## src/rtl/riscv_uart_tx.sv

```systemverilog
// riscv_uart_tx: memory-mapped UART transmitter.
// Bytes written by the io bridge are queued in a small FIFO and serialized
// 8N1, LSB first, on tx. Software reads the FIFO level and flags through status.
// Optional feature macro: UART_TX_PARITY_EN inserts an even parity bit (8E1).
module riscv_uart_tx #(
    parameter int CLKS_PER_BIT = 87,
    parameter int FIFO_DEPTH   = 16
) (
    input  logic        clk,
    input  logic        rst,
    input  logic        wr_en,
    input  logic [7:0]  wr_data,
    input  logic        ovf_clr,
    output logic        tx,
    output logic [31:0] status,
    output logic        busy
);

    localparam int AW = $clog2(FIFO_DEPTH);
    localparam int NW = AW + 1;
    localparam int CW = (CLKS_PER_BIT > 1) ? $clog2(CLKS_PER_BIT) : 1;
    localparam logic [NW-1:0] DEPTH_N   = NW'(FIFO_DEPTH);
    localparam logic [CW-1:0] BAUD_LAST = CW'(CLKS_PER_BIT - 1);

    typedef enum logic [2:0] {
        IDLE,
        START,
        DATA,
`ifdef UART_TX_PARITY_EN
        PARITY,
`endif
        STOP
    } state_t;

    logic [7:0]    mem_q [FIFO_DEPTH];
    logic [AW-1:0] wrPtr_q;
    logic [AW-1:0] rdPtr_q;
    logic [NW-1:0] count_q;
    logic [NW-1:0] count_d;
    logic          ovf_q;
    logic          ovf_d;

    state_t        state_q;
    logic [CW-1:0] baudCnt_q;
    logic [2:0]    bitIdx_q;
    logic [7:0]    shift_q;
    logic          tx_q;
`ifdef UART_TX_PARITY_EN
    logic          parity_q;
`endif

    logic          pop;
    logic          push;
    logic          drop;
    logic          baudDone;
    logic [7:0]    headByte;
    logic [7:0]    countSat;
    logic          fifoFull;
    logic          fifoEmpty;

    assign headByte  = mem_q[rdPtr_q];
    assign baudDone  = (baudCnt_q == BAUD_LAST);
    assign fifoFull  = (count_q == DEPTH_N);
    assign fifoEmpty = (count_q == '0);

    // FIFO handshake: a full FIFO still takes a write when the head leaves in the same cycle
    always_comb begin
        pop     = (state_q == IDLE) && !fifoEmpty;
        push    = wr_en && ((count_q < DEPTH_N) || pop);
        drop    = wr_en && !push;
        count_d = count_q;
        if (push && !pop) begin
            count_d = count_q + NW'(1);
        end else if (pop && !push) begin
            count_d = count_q - NW'(1);
        end
        ovf_d = ovf_q;
        if (drop) begin
            ovf_d = 1'b1;
        end else if (ovf_clr) begin
            ovf_d = 1'b0;
        end
    end

    // FIFO pointers, fill level and the sticky overflow flag
    always_ff @(posedge clk) begin
        if (rst) begin
            wrPtr_q <= '0;
            rdPtr_q <= '0;
            count_q <= '0;
            ovf_q   <= 1'b0;
        end else begin
            if (push) begin
                wrPtr_q <= wrPtr_q + AW'(1);
            end
            if (pop) begin
                rdPtr_q <= rdPtr_q + AW'(1);
            end
            count_q <= count_d;
            ovf_q   <= ovf_d;
        end
    end

    // FIFO storage; contents are meaningless until written, so no reset is needed
    always_ff @(posedge clk) begin
        if (push) begin
            mem_q[wrPtr_q] <= wr_data;
        end
    end

    // Serializer: start bit, eight data bits LSB first, optional parity, stop bit
    always_ff @(posedge clk) begin
        if (rst) begin
            state_q   <= IDLE;
            baudCnt_q <= '0;
            bitIdx_q  <= '0;
            shift_q   <= '0;
            tx_q      <= 1'b1;
`ifdef UART_TX_PARITY_EN
            parity_q  <= 1'b0;
`endif
        end else begin
            case (state_q)
                IDLE: begin
                    tx_q      <= 1'b1;
                    baudCnt_q <= '0;
                    if (pop) begin
                        shift_q <= headByte;
`ifdef UART_TX_PARITY_EN
                        parity_q <= ^headByte;
`endif
                        tx_q    <= 1'b0;
                        state_q <= START;
                    end
                end
                START: begin
                    if (baudDone) begin
                        baudCnt_q <= '0;
                        bitIdx_q  <= '0;
                        tx_q      <= shift_q[0];
                        state_q   <= DATA;
                    end else begin
                        baudCnt_q <= baudCnt_q + CW'(1);
                    end
                end
                DATA: begin
                    if (baudDone) begin
                        baudCnt_q <= '0;
                        shift_q   <= {1'b0, shift_q[7:1]};
                        if (bitIdx_q == 3'd7) begin
`ifdef UART_TX_PARITY_EN
                            tx_q    <= parity_q;
                            state_q <= PARITY;
`else
                            tx_q    <= 1'b1;
                            state_q <= STOP;
`endif
                        end else begin
                            bitIdx_q <= bitIdx_q + 3'd1;
                            tx_q     <= shift_q[1];
                        end
                    end else begin
                        baudCnt_q <= baudCnt_q + CW'(1);
                    end
                end
`ifdef UART_TX_PARITY_EN
                PARITY: begin
                    if (baudDone) begin
                        baudCnt_q <= '0;
                        tx_q      <= 1'b1;
                        state_q   <= STOP;
                    end else begin
                        baudCnt_q <= baudCnt_q + CW'(1);
                    end
                end
`endif
                STOP: begin
                    if (baudDone) begin
                        baudCnt_q <= '0;
                        tx_q      <= 1'b1;
                        state_q   <= IDLE;
                    end else begin
                        baudCnt_q <= baudCnt_q + CW'(1);
                    end
                end
                default: begin
                    baudCnt_q <= '0;
                    tx_q      <= 1'b1;
                    state_q   <= IDLE;
                end
            endcase
        end
    end

    // Status count field is 8 bits wide; deep FIFOs saturate it at 255
    generate
        if (NW > 8) begin : g_countSat
            assign countSat = (count_q > NW'(255)) ? 8'hFF : count_q[7:0];
        end else begin : g_countPad
            assign countSat = 8'(count_q);
        end
    endgenerate

    assign tx     = tx_q;
    assign busy   = (state_q != IDLE) || !fifoEmpty;
    assign status = {20'b0, ovf_q, busy, fifoFull, fifoEmpty, countSat};

endmodule
```

## config.mk

```make
export PLATFORM = asap7
export DESIGN_NAME = riscv_uart_tx
export DESIGN_NICKNAME = d
export VERILOG_FILES = /design/src/rtl/riscv_uart_tx.sv
export SDC_FILE = /design/constraint.sdc
export NUM_CORES = 1
export LEC_CHECK = 0
export ABC_CLOCK_PERIOD_IN_PS = 290
export BUFFER_PORTS_ARGS = -buffer_cell BUFx2_ASAP7_75t_R
export CAP_MARGIN = 20
export CORE_MARGIN = 1.5
export CORE_UTILIZATION = 60
export CORNER = BC
export CTS_CLUSTER_DIAMETER = 10
export DETAILED_ROUTE_END_ITERATION = 8
export MAX_ROUTING_LAYER = M5
export PLACE_DENSITY = 0.85
export SYNTH_ARGS = -nofsm -noshare
export SYNTH_HDL_FRONTEND = slang
export SYNTH_SLANG_ARGS = --single-unit
```

## constraint.sdc

```tcl
# times in ps, capacitances in fF
create_clock -name clk -period 290 [get_ports clk]
set_clock_uncertainty 5 [all_clocks]
set_input_delay 14.5 -clock clk [delete_from_list [all_inputs] [get_ports clk]]
set_output_delay 14.5 -clock clk [all_outputs]
set_load 1 [all_outputs]
```

## Word level (Yosys, flattened, before mapping)

Memory sizes are Yosys's and may differ from the RTL's. A register that Yosys moved wholly into a read port is not among the register bits.
Index checks and enable logic that the tools add are counted.

| storage, ports and cells | value |
|---|---|
| register bits after elaboration | 36 |
| RAM bits | 128 |
| bits of input ports | 12 |
| output and inout bits | 34 |
| word-level logic and storage cells | 79 |
| memories kept | 1 |

| cells by class | value |
|---|---|
| add/subtract/negate cells | 6 |
| magnitude comparators | 1 |
| equality and inequality tests | 12 |
| mux-type cells | 26 |
| bitwise logic cells | 1 |
| reductions and logical operators | 23 |

Memory list:

| memory | words | width | rd ports | clocked after Yosys merged registers in | wr ports | RTL line | RTL |
|---|---|---|---|---|---|---|---|
| mem_q | 16 | 8 | 1 | 1 | 1 | 35 | `logic [7:0] mem_q [FIFO_DEPTH];` |

Operator list:

| kind | number |
|---|---|
| $mux W3 | 7 |
| $mux W8 | 2 |
| $pmux W8 S2 | 1 |
| $ne A2 B2 Y1 const B | 6 |
| $pmux W3 S4 | 1 |
| $mux W5 | 2 |
| $mux W1 | 9 |
| $add A4 B1 Y4 const B | 2 |
| $mux W4 | 2 |
| $reduce_bool A2 Y1 | 4 |
| $add A7 B1 Y7 const B | 1 |
| $eq A7 B7 Y1 const B | 1 |
| $eq A3 B2 Y1 const B | 2 |
| $pmux W3 S2 | 1 |
| $reduce_and A3 Y1 | 2 |
| $reduce_or A3 Y1 | 2 |
| $add A5 B1 Y5 const B | 1 |
| $eq A5 B5 Y1 const B | 1 |
| $logic_and A1 B1 Y1 | 5 |
| $logic_not A5 Y1 | 1 |
| $lt A5 B5 Y1 const B | 1 |
| $reduce_and A5 Y1 | 1 |
| $sub A5 B1 Y5 const B | 1 |
| $pmux W1 S4 | 1 |
| 9 further kinds | 12 |

## Depth between registers and ports, before layout

Gate-level depths: netlist (run 1).

| depth | value |
|---|---|
| depth after elaboration | 9 |
| mapped depth | 12 |
| mapped depth without buffers | 11 |

## Worst setup path before layout (run 1)

No wires, ideal clock.

| timing | value |
|---|---|
| path kind | register to register |
| start point | reg state_q[0] |
| end point | reg count_q[3] |
| library setup time | 15.0 ps |
| data arrival time | 254.4 ps |
| required time | 270.0 ps |
| path slack | 15.6 ps |
| cell stages (with the launch flop) | 13 |
| buffers on the path | 1 |
| clock period less this slack | 274.4 ps |
| path through | DFFHQNx1 BUFx4f NAND2x1 OR2x2 NAND3x1 INVx1 FAx1 FAx1 INVx1 OR3x1 OA21x2 XNOR2x2 AND2x2 |

| on the way | value |
|---|---|
| longest elaborated chain between the ends | 7 |
| elaborated cells on any way between the ends | 10 |
| those cells by class | mux: 1; reduce/logical: 9 |

Ends and longest elaborated chain:

| what | RTL line | RTL |
|---|---|---|
| from (decl) | 43 | `state_t state_q;` |
| from (signal assigned) | 114 | `state_q <= IDLE;` |
| from (signal assigned) | 133 | `state_q <= START;` |
| from (signal assigned) | 141 | `state_q <= DATA;` |
| $logic_not A3 Y1 (*) | 68 | `pop = (state_q == IDLE) && !fifoEmpty;` |
| $logic_and A1 B1 Y1 (*) | 68 |  |
| $logic_or A1 B1 Y1 | 69 | `push = wr_en && ((count_q < DEPTH_N) \|\| pop);` |
| $logic_and A1 B1 Y1 | 69 |  |
| $logic_not A1 Y1 | 74 | `end else if (pop && !push) begin` |
| $logic_and A1 B1 Y1 | 74 |  |
| $reduce_bool A2 Y1 (no line) | -- |  |
| to (signal assigned) | 99 | `count_q <= count_d;` |
| to (decl) | 38 | `logic [NW-1:0] count_q;` |

Mark *: on every way between the ends. The rest lies on a longest branch, timed or not.
A chain may end at the register's enable or synchronous reset.

## Final worst setup path (run 1)

| timing | value |
|---|---|
| start point | reg count_q[3] |
| end point | reg count_q[3] |

| on the way | value |
|---|---|
| longest elaborated chain between the ends | 8 |
| elaborated cells on any way between the ends | 15 |
| those cells by class | add/sub: 2; order compare: 1; mux: 2; reduce/logical: 10 |

Ends and longest elaborated chain:

| what |
|---|
| branches (longest 8 deep; another with $lt A5 B5 Y1) |

Parallel ways; which one is timed is not known. The select of a mux whose other input is x is not followed.

==> results of run 1 <==
per-layer routing:
metal | global-route usage [%] | vias to the layer above | share of wire (%)
M7 | - | - | 0
M6 | - | 0 | 0
M5 | 2.437 | 0 | 2.1
M4 | 2.457 | 50 | 11
M3 | 18.59 | 488 | 48
M2 | 23.06 | 4147 | 39
M1 | - | 3008 | -
how the worst max path moves through the flow:
stage          startpoint         end  slack [ps]  cells past startpoint
6_report       count_q[3]  count_q[3]          24                     11
5_1_grt        count_q[3]  count_q[3]          16                     11
4_1_cts        count_q[3]  count_q[3]          25                     11
3_5_place_dp   count_q[3]  count_q[3]          20                     11
3_3_place_gp   count_q[3]  count_q[3]          23                     11
2_1_floorplan  state_q[0]  count_q[3]          16                     12
cell families (layout without fill, tap and decap cells):
kind of cell             Yosys count  after routing
AO/OA/AOI/OAI                    283            283
other                              1             23
flip-flops                       167            167
XOR/XNOR                          10             10
buffers and inverters            154            167
adder cells (fa/ha/maj)            2              2
AND/OR/NAND/NOR                  287            287
flip-flops by register name, indices dropped and copies added (netlist names), named ones only:
register   cells
tx             1
mem_q        128
shift_q        8
wrPtr_q        4
bitIdx_q       3
state_q        2
rdPtr_q        4
ovf_q          1
baudCnt_q      7
count_q        5
metrics by stage:
stage | hold slack (ps) | total power, mW | setup slack (ps) | util, %
2_1_floorplan | 4.765 | 2.247 | 15.61 | -
3_3_place_gp | 23.71 | 2.331 | 23.43 | 60.52
3_5_place_dp | 24.26 | 2.340 | 20.00 | 60.52
4_1_cts | 0.7194 | 3.246 | 25.46 | 65.03
5_1_grt | 1.516 | 3.326 | 16.26 | 65.03
6_report | 2.375 | 3.247 | 23.92 | 65.03
worst reg2reg max path, stage delays in order (launching register included):
cell and delay [ps]:
DFFHQNx1 46, AND4x1 27, OR2x2 17, NAND3x1 15, INVx1 18, FAx1 27, FAx1 28, INVx1 9
OR3x1 21, OA21x2 13, XNOR2x2 20, AND2x2 14
cells in the final DEF, fill, tap and decap left out, drive strengths merged, types with 9 or more instances in the layout:
| cell type | count |
|---|---|
| TIELO | 23 |
| AOI21 | 9 |
| OAI21 | 10 |
| OR3 | 20 |
| INV | 68 |
| OA211 | 35 |
| AO21 | 120 |
| OA21 | 80 |
| DFFHQN | 167 |
| AND2 | 55 |
| NAND2 | 103 |
| OR2 | 9 |
| AND3 | 14 |
| NOR2 | 74 |
| BUF | 98 |
cell type report:
class | count | area (sq um)
clock buffers | 27 | 5.759
fillers | 943 | 67.35
well taps | 102 | 2.974
tie cells | 23 | 1.006
inverters | 64 | 2.799
repair buffers | 71 | 5.497
multi-input cells | 582 | 57.82
flip-flops and latches | 167 | 48.71
clock inverters | 5 | 0.6707
power breakdown:
group	switching [mW]	total, mW	internal (mW)
clock network	0.347	0.916	0.569
logic	0.498	1.06	0.563
registers	0.123	1.27	1.15
==> impl_metrics.tcl, run 1 <==
set metrics [dict create \
    slowest_delay_ps 46 \
    grt_start_max_net_pins 29 \
    dpl.hpwl_um 1453 \
    finish.net_count 940 \
    critPathArrivalTime_ps 317 \
    stdcell_area_sq_um 125.2 \
    worstHoldEndpoint "mem_q[2][5]" \
    hold_viol 0 \
    clk_latency_ps 63 \
    cpMaxStageDelayCell "DFFHQNx1" \
    end_kind "flip-flop" \
    start_util_pct 61.35 \
    synth_fa_ha_area_share_pct 0.3455 \
    crit_type "flip-flop to flip-flop" \
    fin_cells 1041 \
    vias 7693 \
    power_leakage_nw 81.88 \
    r2r_end "count_q[3]" \
    path_cells "AND4x1, OR2x2, NAND3x1, INVx1, FAx1, FAx1, INVx1, OR3x1, OA21x2, XNOR2x2, AND2x2" \
    irDropWorstVdd_v 0.007677 \
    dieArea_sq_um 290.1 \
    rows 51 \
    synth_commonest_cells "DFFHQNx1, AO21x1, NAND2x1, OA21x2, NOR2x1" \
    wl_per_cell_um 2.146 \
    max_freq_mhz 3758 \
    dp_cells 978 \
    grt_usage_pct 12.42 \
    status "finished, final reports clean" \
    dieWidth_um 17.03 \
    setup_viol 0 \
    dieHeight_um 17.03 \
    reg2regPathDepth 11 \
    cts_htree_levels 4 \
    syn_avg_cell_area_sq_um 0.1307 \
    drt-m2-wl_um 875 \
    cts_buffers 17 \
    tightest_slew_ps 118.3 \
    cp-start-kind "flip-flop" \
    postCtsHoldBufs 31 \
    hold_path_class "primary input to flip-flop" \
    synth_compound_area_share_pct 25.10 \
    syn_area_sq_um 118.2 \
    cp_max_fo 4 \
    grt_overflow 0 \
    syn_inst 904 \
    clockBufferDepth 2 \
    cts_setup_buffers 0 \
    area_growth_pct 5.997 \
    grt_first_pass_wirelength_um 3507 \
    dr_wl_m3_um 1068 \
    min_period_ps 266.1 \
    drive_above_1_share_pct 32.91 \
    gp_congestion 0.5930 \
    io_pins 46 \
    via_per_inst 7.390 \
    fin_tns_setup_ps 0 \
    power_density_mw_per_mm2 25930 \
    maxCapViolations 0 \
    postRouteAntennaNets 0 \
    drtPass1Iterations 4 \
    cts_tree "built" \
    first_global_vias 6970 \
    min_from "wr_data[5]" \
    hold_depth 5 \
    synth.largest_area_cell "DFFHQNx1" \
    ys_types 37 \
    cts_sinks 167 \
    coreArea_sq_um 192.6 \
    r2r_setup_slack_ps 24 \
    synth-simple-area-share_pct 22.14 \
    synth_xor_area_share_pct 1.357 \
    cts-root-buf "BUFx4" \
    cts_resized 0 \
    yosysMostFrequentCell "DFFHQNx1" \
    netlist.area_leader.share_pct 41.21 \
    rsz0062_at_grt "false" \
    cp_data_required_time_ps 341 \
    antenna_cells 0 \
    synth.area.top_cells "DFFHQNx1, AO21x1, NAND2x1, OA21x2, NOR2x1" \
    synth_flop_cell "DFFHQNx1" \
    crit_family "simple AND/OR/NAND/NOR gates" \
    drv_slew 0 \
    route.m4.wl_um 242 \
    ys_warn_count 1 \
    drc 0 \
    drt_first_iter_violations 210 \
    cp_num_buf_inv 2 \
    place_area_sq_um 116.6 \
    io_buffers 22 \
    async_reset_ff_share_pct 0 \
    r2r_start "count_q[3]" \
    yosysSeqAreaShare_pct 41.21 \
    drt-total-wl_um 2234 \
    synth_comb_area_leader "compound AO/OA/AOI/OAI gates" \
    relSlewSlack_pct 63.04 \
    ys_ff_latch 167 \
    path_clk_slew_ps 13 \
    post-route-period-util_pct 91.75 \
]
Power figures use the tool's default switching activity.
==> run 2, diff against run 1 <==
Settings changed: HOLD_SLACK_MARGIN set to 12.0.
==> run 2 against run 1 <==
Flip-flop and latch count unchanged. Final area is 0.82% higher. Sequential power about the same. Cell count rose by 1.3%. Clock power hardly changed. Count of clock-buffer cells in the layout stayed put. Die area unchanged. Sequential share of layout area down 0.31 points. Worst hold slack gained 14 ps. Non-clock buffer count is 14 higher. Critical endpoint unchanged. Global-route usage about the same. Critical path type unchanged.
==> impl_metrics.tcl, run 2 (synthesis results as in run 1) <==
set metrics [dict create \
    drt_first_iter_violations 234 \
    rows 51 \
    end_kind "flip-flop" \
    irDropWorstVdd_v 0.007687 \
    hold_path_class "primary input to flip-flop" \
    hold_viol 0 \
    final_common_cell "DFFHQNx1" \
    max_freq_mhz 3759 \
    drt-m2-wl_um 889 \
    drtPass1Iterations 6 \
    antenna_cells 0 \
    setup_viol 0 \
    gp_congestion 0.5930 \
    r2r_setup_slack_ps 24 \
    fin_tns_setup_ps 0 \
    largestRegisters "mem_q (128), shift_q (8), baudCnt_q (7)" \
    relSlewSlack_pct 62.10 \
    tightest_slew_ps 121.3 \
    drc 0 \
    dieHeight_um 17.03 \
    clockBufferDepth 2 \
    status "finished, final reports clean" \
    coreArea_sq_um 192.6 \
    p_total_mw 3.248 \
    grt_overflow 0 \
    maxCapViolations 0 \
    critPathArrivalTime_ps 317 \
    cts_sinks 167 \
    drv_slew 0 \
    cp_max_fo 4 \
    cp-start-kind "flip-flop" \
    cts-root-buf "BUFx4" \
    final_cell_mix "DFFHQNx1, AO21x1, NAND2x1, OA21x2, NOR2x1" \
    finish.net_count 954 \
    dr_wl_m3_um 1055 \
    rsz0062_at_grt "false" \
    grt_start_max_net_pins 29 \
    postRouteAntennaNets 0 \
    cts_resized 0 \
    grt_first_pass_wirelength_um 3516 \
    min_period_ps 266.0 \
    post-route-period-util_pct 91.73 \
    cpMaxStageDelayCell "DFFHQNx1" \
    power_leakage_nw 82.70 \
    fill_cells 940 \
    via_per_inst 7.353 \
    cts_tree "built" \
    area_growth_pct 6.861 \
    io_buffers 22 \
    dieArea_sq_um 290.1 \
    crit_type "flip-flop to flip-flop" \
    wl_per_cell_um 2.112 \
    first_global_vias 7042 \
    regMostFlops "mem_q" \
    cts_buffers 17 \
    crit_family "simple AND/OR/NAND/NOR gates" \
    drive_above_1_share_pct 33.89 \
    cts_htree_levels 4 \
    path_cells "AND4x1, OR2x2, NAND3x1, INVx1, FAx1, FAx1, INVx1, OR3x1, OA21x2, XNOR2x2, AND2x2" \
    drt-total-wl_um 2228 \
    power_density_mw_per_mm2 25720 \
    path_clk_slew_ps 14 \
    io_pins 46 \
    start_util_pct 61.35 \
    dpl.hpwl_um 1453 \
    cp_num_buf_inv 2 \
    clk_latency_ps 63 \
    grt_usage_pct 12.39 \
    slowest_delay_ps 46 \
    route.m4.wl_um 235 \
    dieWidth_um 17.03 \
    cp_data_required_time_ps 341 \
    vias 7757 \
    largest_register_ffs 128 \
]
run 2: repair_timing:
item | 4_1_cts | 5_1_grt
setup buffers | 0 | 0
hold buffers | 45 | 0
hold endpoints to repair | 152 | 0
run 2: path summary, 6_finish.rpt:
path                            cells past startpoint       start    endpoint
worst max-delay path                               11  count_q[3]  count_q[3]
worst min-delay path                                6       wr_en       ovf_q
worst max register to register                     11  count_q[3]  count_q[3]
worst min register to register                      1  shift_q[3]  shift_q[3]
run 2: final cells by class:
type                    instances  area, sq um  area share, %
repair buffers                 85        6.517          5.162
inverters                      64        2.799          2.217
clock inverters                 5       0.6707         0.5312
tie cells                      23        1.006         0.7968
clock buffers                  27        5.759          4.561
flip-flops and latches        167        48.71          38.58
well taps                     102        2.974          2.356
multi-input cells             582        57.82          45.80
run 2: worst min-delay path, delay by kind of cell:
| family | cells | cell delay (ps) |
|---|---|---|
| AND/OR/NAND/NOR | 1 | 12 |
| buffers and inverters | 4 | 51 |
| AO/OA/AOI/OAI | 1 | 18 |
run 2: stage by stage:
stage	utilization, %	hold slack, ps	setup WS [ps]	cell area, sq um	cells
global route	65.56	14.56	16.26	126.3	1055
detailed placement	60.52	24.26	20.00	116.6	978
global placement	60.52	23.71	23.43	116.6	978
finish	65.56	16.64	23.99	126.3	1055
floorplan	-	4.765	15.61	119.1	926
CTS	65.56	14.08	25.46	126.3	1055
run 2: routing by layer:
metal / vias to the layer above / track usage [%] / share of wire (%)
M1: 3036 / - / -
M2: 4201 / 23.13 / 40
M3: 471 / 18.50 / 47
M4: 49 / 2.402 / 11
M5: 0 / 2.423 / 2.1
M6: 0 / - / 0
M7: - / - / 0
run 2: report_power, final:
group	switching [mW]	total, mW	internal [mW]
Combinational	0.498	1.06	0.565
Clock	0.345	0.914	0.569
Sequential	0.123	1.27	1.15
==> run 3, diff against run 2 <==
Settings changed: MAX_ROUTING_LAYER M5 to not set.
==> run 3 against run 2 <==
Final area about the same. Wire length increased by 0.90%. Sequential power hardly changed. Global-route usage shrank 2.9 points. Via count stayed put. Cell count stayed put. Critical endpoint unchanged. Largest cell class unchanged.
==> impl_metrics.tcl, run 3 (synthesis results as in run 1) <==
set metrics [dict create \
    r2r_setup_slack_ps 21 \
    grt_first_pass_wirelength_um 3507 \
    path_cells "AND4x1, OR2x2, NAND3x1, INVx1, FAx1, FAx1, INVx1, OR3x1, OA21x2, XNOR2x2, AND2x2" \
    cp_data_required_time_ps 342 \
    r2r_start "count_q[3]" \
    path_clk_slew_ps 13 \
    setup_viol 0 \
    postRouteAntennaNets 0 \
    fill_cells 920 \
    vias 7757 \
    regMostFlops "mem_q" \
    stdcell_area_sq_um 126.2 \
    cpMaxStageDelayCell "DFFHQNx1" \
    drc 0 \
    max_freq_mhz 3716 \
    end_kind "flip-flop" \
    dpl.hpwl_um 1458 \
    fin_tns_setup_ps 0 \
    cp-start-kind "flip-flop" \
    p_switching_mw 0.9924 \
    status "finished, final reports clean" \
    final_common_cell "DFFHQNx1" \
    slowest_delay_ps 46 \
    startpoint "count_q[3]" \
    critPathArrivalTime_ps 321 \
    dieHeight_um 17.03 \
    seq_power_share_pct 39.5 \
    clockBufferDepth 2 \
    cts_sinks 167 \
    finish.net_count 954 \
    drt-total-wl_um 2248 \
    clkPwrFrac_pct 27.3 \
    post-route-period-util_pct 92.80 \
    final_cell_mix "DFFHQNx1, AO21x1, NAND2x1, OA21x2, NOR2x1" \
    reg2regPathDepth 11 \
    relSlewSlack_pct 63.13 \
    clk_latency_ps 64 \
    cts_buffers 17 \
    swShare_pct 30.84 \
    cp_max_fo 4 \
    place_area_sq_um 116.6 \
    wl_per_cell_um 2.131 \
    grt_start_max_net_pins 29 \
    drv_slew 0 \
    dieArea_sq_um 290.1 \
    crit_type "flip-flop to flip-flop" \
    final_core_utilization_pct 65.52 \
    cts_tree "built" \
    hold_path_class "primary input to flip-flop" \
    rows 51 \
    grt_overflow 0 \
    drive_above_1_share_pct 33.89 \
    via_per_inst 7.353 \
    start_util_pct 61.35 \
    irDropWorstVdd_v 0.009386 \
    cts-root-buf "BUFx4" \
    first_global_vias 6913 \
    hold_viol 0 \
    rsz0062_at_grt "false" \
    crit_path_end "count_q[3]" \
    coreArea_sq_um 192.6 \
    area_growth_pct 6.787 \
    r2r_end "count_q[3]" \
    combPwrFrac_pct 33.2 \
    dp_slack_ps 17.54 \
    grt_usage_pct 9.486 \
    gp_congestion 0.5571 \
    cts_setup_buffers 0 \
    maxCapViolations 0 \
    power_density_mw_per_mm2 25500 \
    io_buffers 22 \
    largest_register_ffs 128 \
    largestRegisters "mem_q (128), shift_q (8), baudCnt_q (7)" \
    internal-power_mw 2.225 \
    setup_ws_ps 20.89 \
    tightest_slew_ps 118.0 \
    cts_htree_levels 4 \
    dieWidth_um 17.03 \
    io_pins 46 \
    power_leakage_nw 82.36 \
    min_period_ps 269.1 \
    drtPass1Iterations 4 \
    p_total_mw 3.218 \
    antenna_cells 0 \
    drt_first_iter_violations 187 \
]
-- run 3: per-layer routing --
layer	vias up	GRT usage (%)	routed length (um)
M1	3036	-	-
M2	4182	22.73	877
M3	487	18.67	1077
M4	50	2.566	238
M5	2	2.254	53
M6	0	0	0
M7	-	0	0
-- run 3: per-stage QoR --
step	instances	hold slack, ps
after floorplan	926	4.765
after global placement	978	23.70
after detailed placement	978	23.76
after CTS	1055	14.44
after global routing	1055	15.33
final	1055	16.45
-- run 3: power by group through the flow --
stage	clock, mW	combinational [mW]	sequential [mW]
final	0.879	1.07	1.27
after global routing	0.906	1.11	1.28
after CTS	0.882	1.06	1.27
after detailed placement	0	1.04	1.30
after global placement	0	1.03	1.30
after floorplan	0	0.962	1.29
-- run 3: how the worst min path moves through the flow --
| stage | slack (ps) | startpoint | cells after the start | end |
|---|---|---|---|---|
| floorplan | 5 | rst | 1 | wrPtr_q[1] |
| global placement | 24 | rst | 2 | wrPtr_q[1] |
| detailed placement | 24 | rst | 2 | wrPtr_q[1] |
| CTS | 14 | wr_en | 6 | count_q[3] |
| global route | 15 | wr_en | 6 | count_q[3] |
| finish | 16 | wr_en | 6 | count_q[3] |
-- run 3: area by class of cell --
class	count	area [sq um]	share of cell area (%)
Inverter	64	2.799	2.219
Clock inverter	8	1.239	0.9822
Clock buffer	24	5.103	4.044
Sequential cell	167	48.71	38.61
Multi-Input combinational cell	582	57.82	45.83
Tap cell	102	2.974	2.357
Timing Repair Buffer	85	6.517	5.165
Tie cell	23	1.006	0.7973
-- run 3: repair_timing --
item	in CTS	in global routing
gates resized for setup	0	0
endpoints found under the hold margin	152	0
hold buffers	45	0
-- run 3: critical path, delay by kind of cell, from the launching register on --
kind            cells  cell delay, ps
fa+ha+maj           2              56
flops               1              46
compound gates      1              13
xor+xnor            1              20
simple gates        5              95
buf+inv             2              27
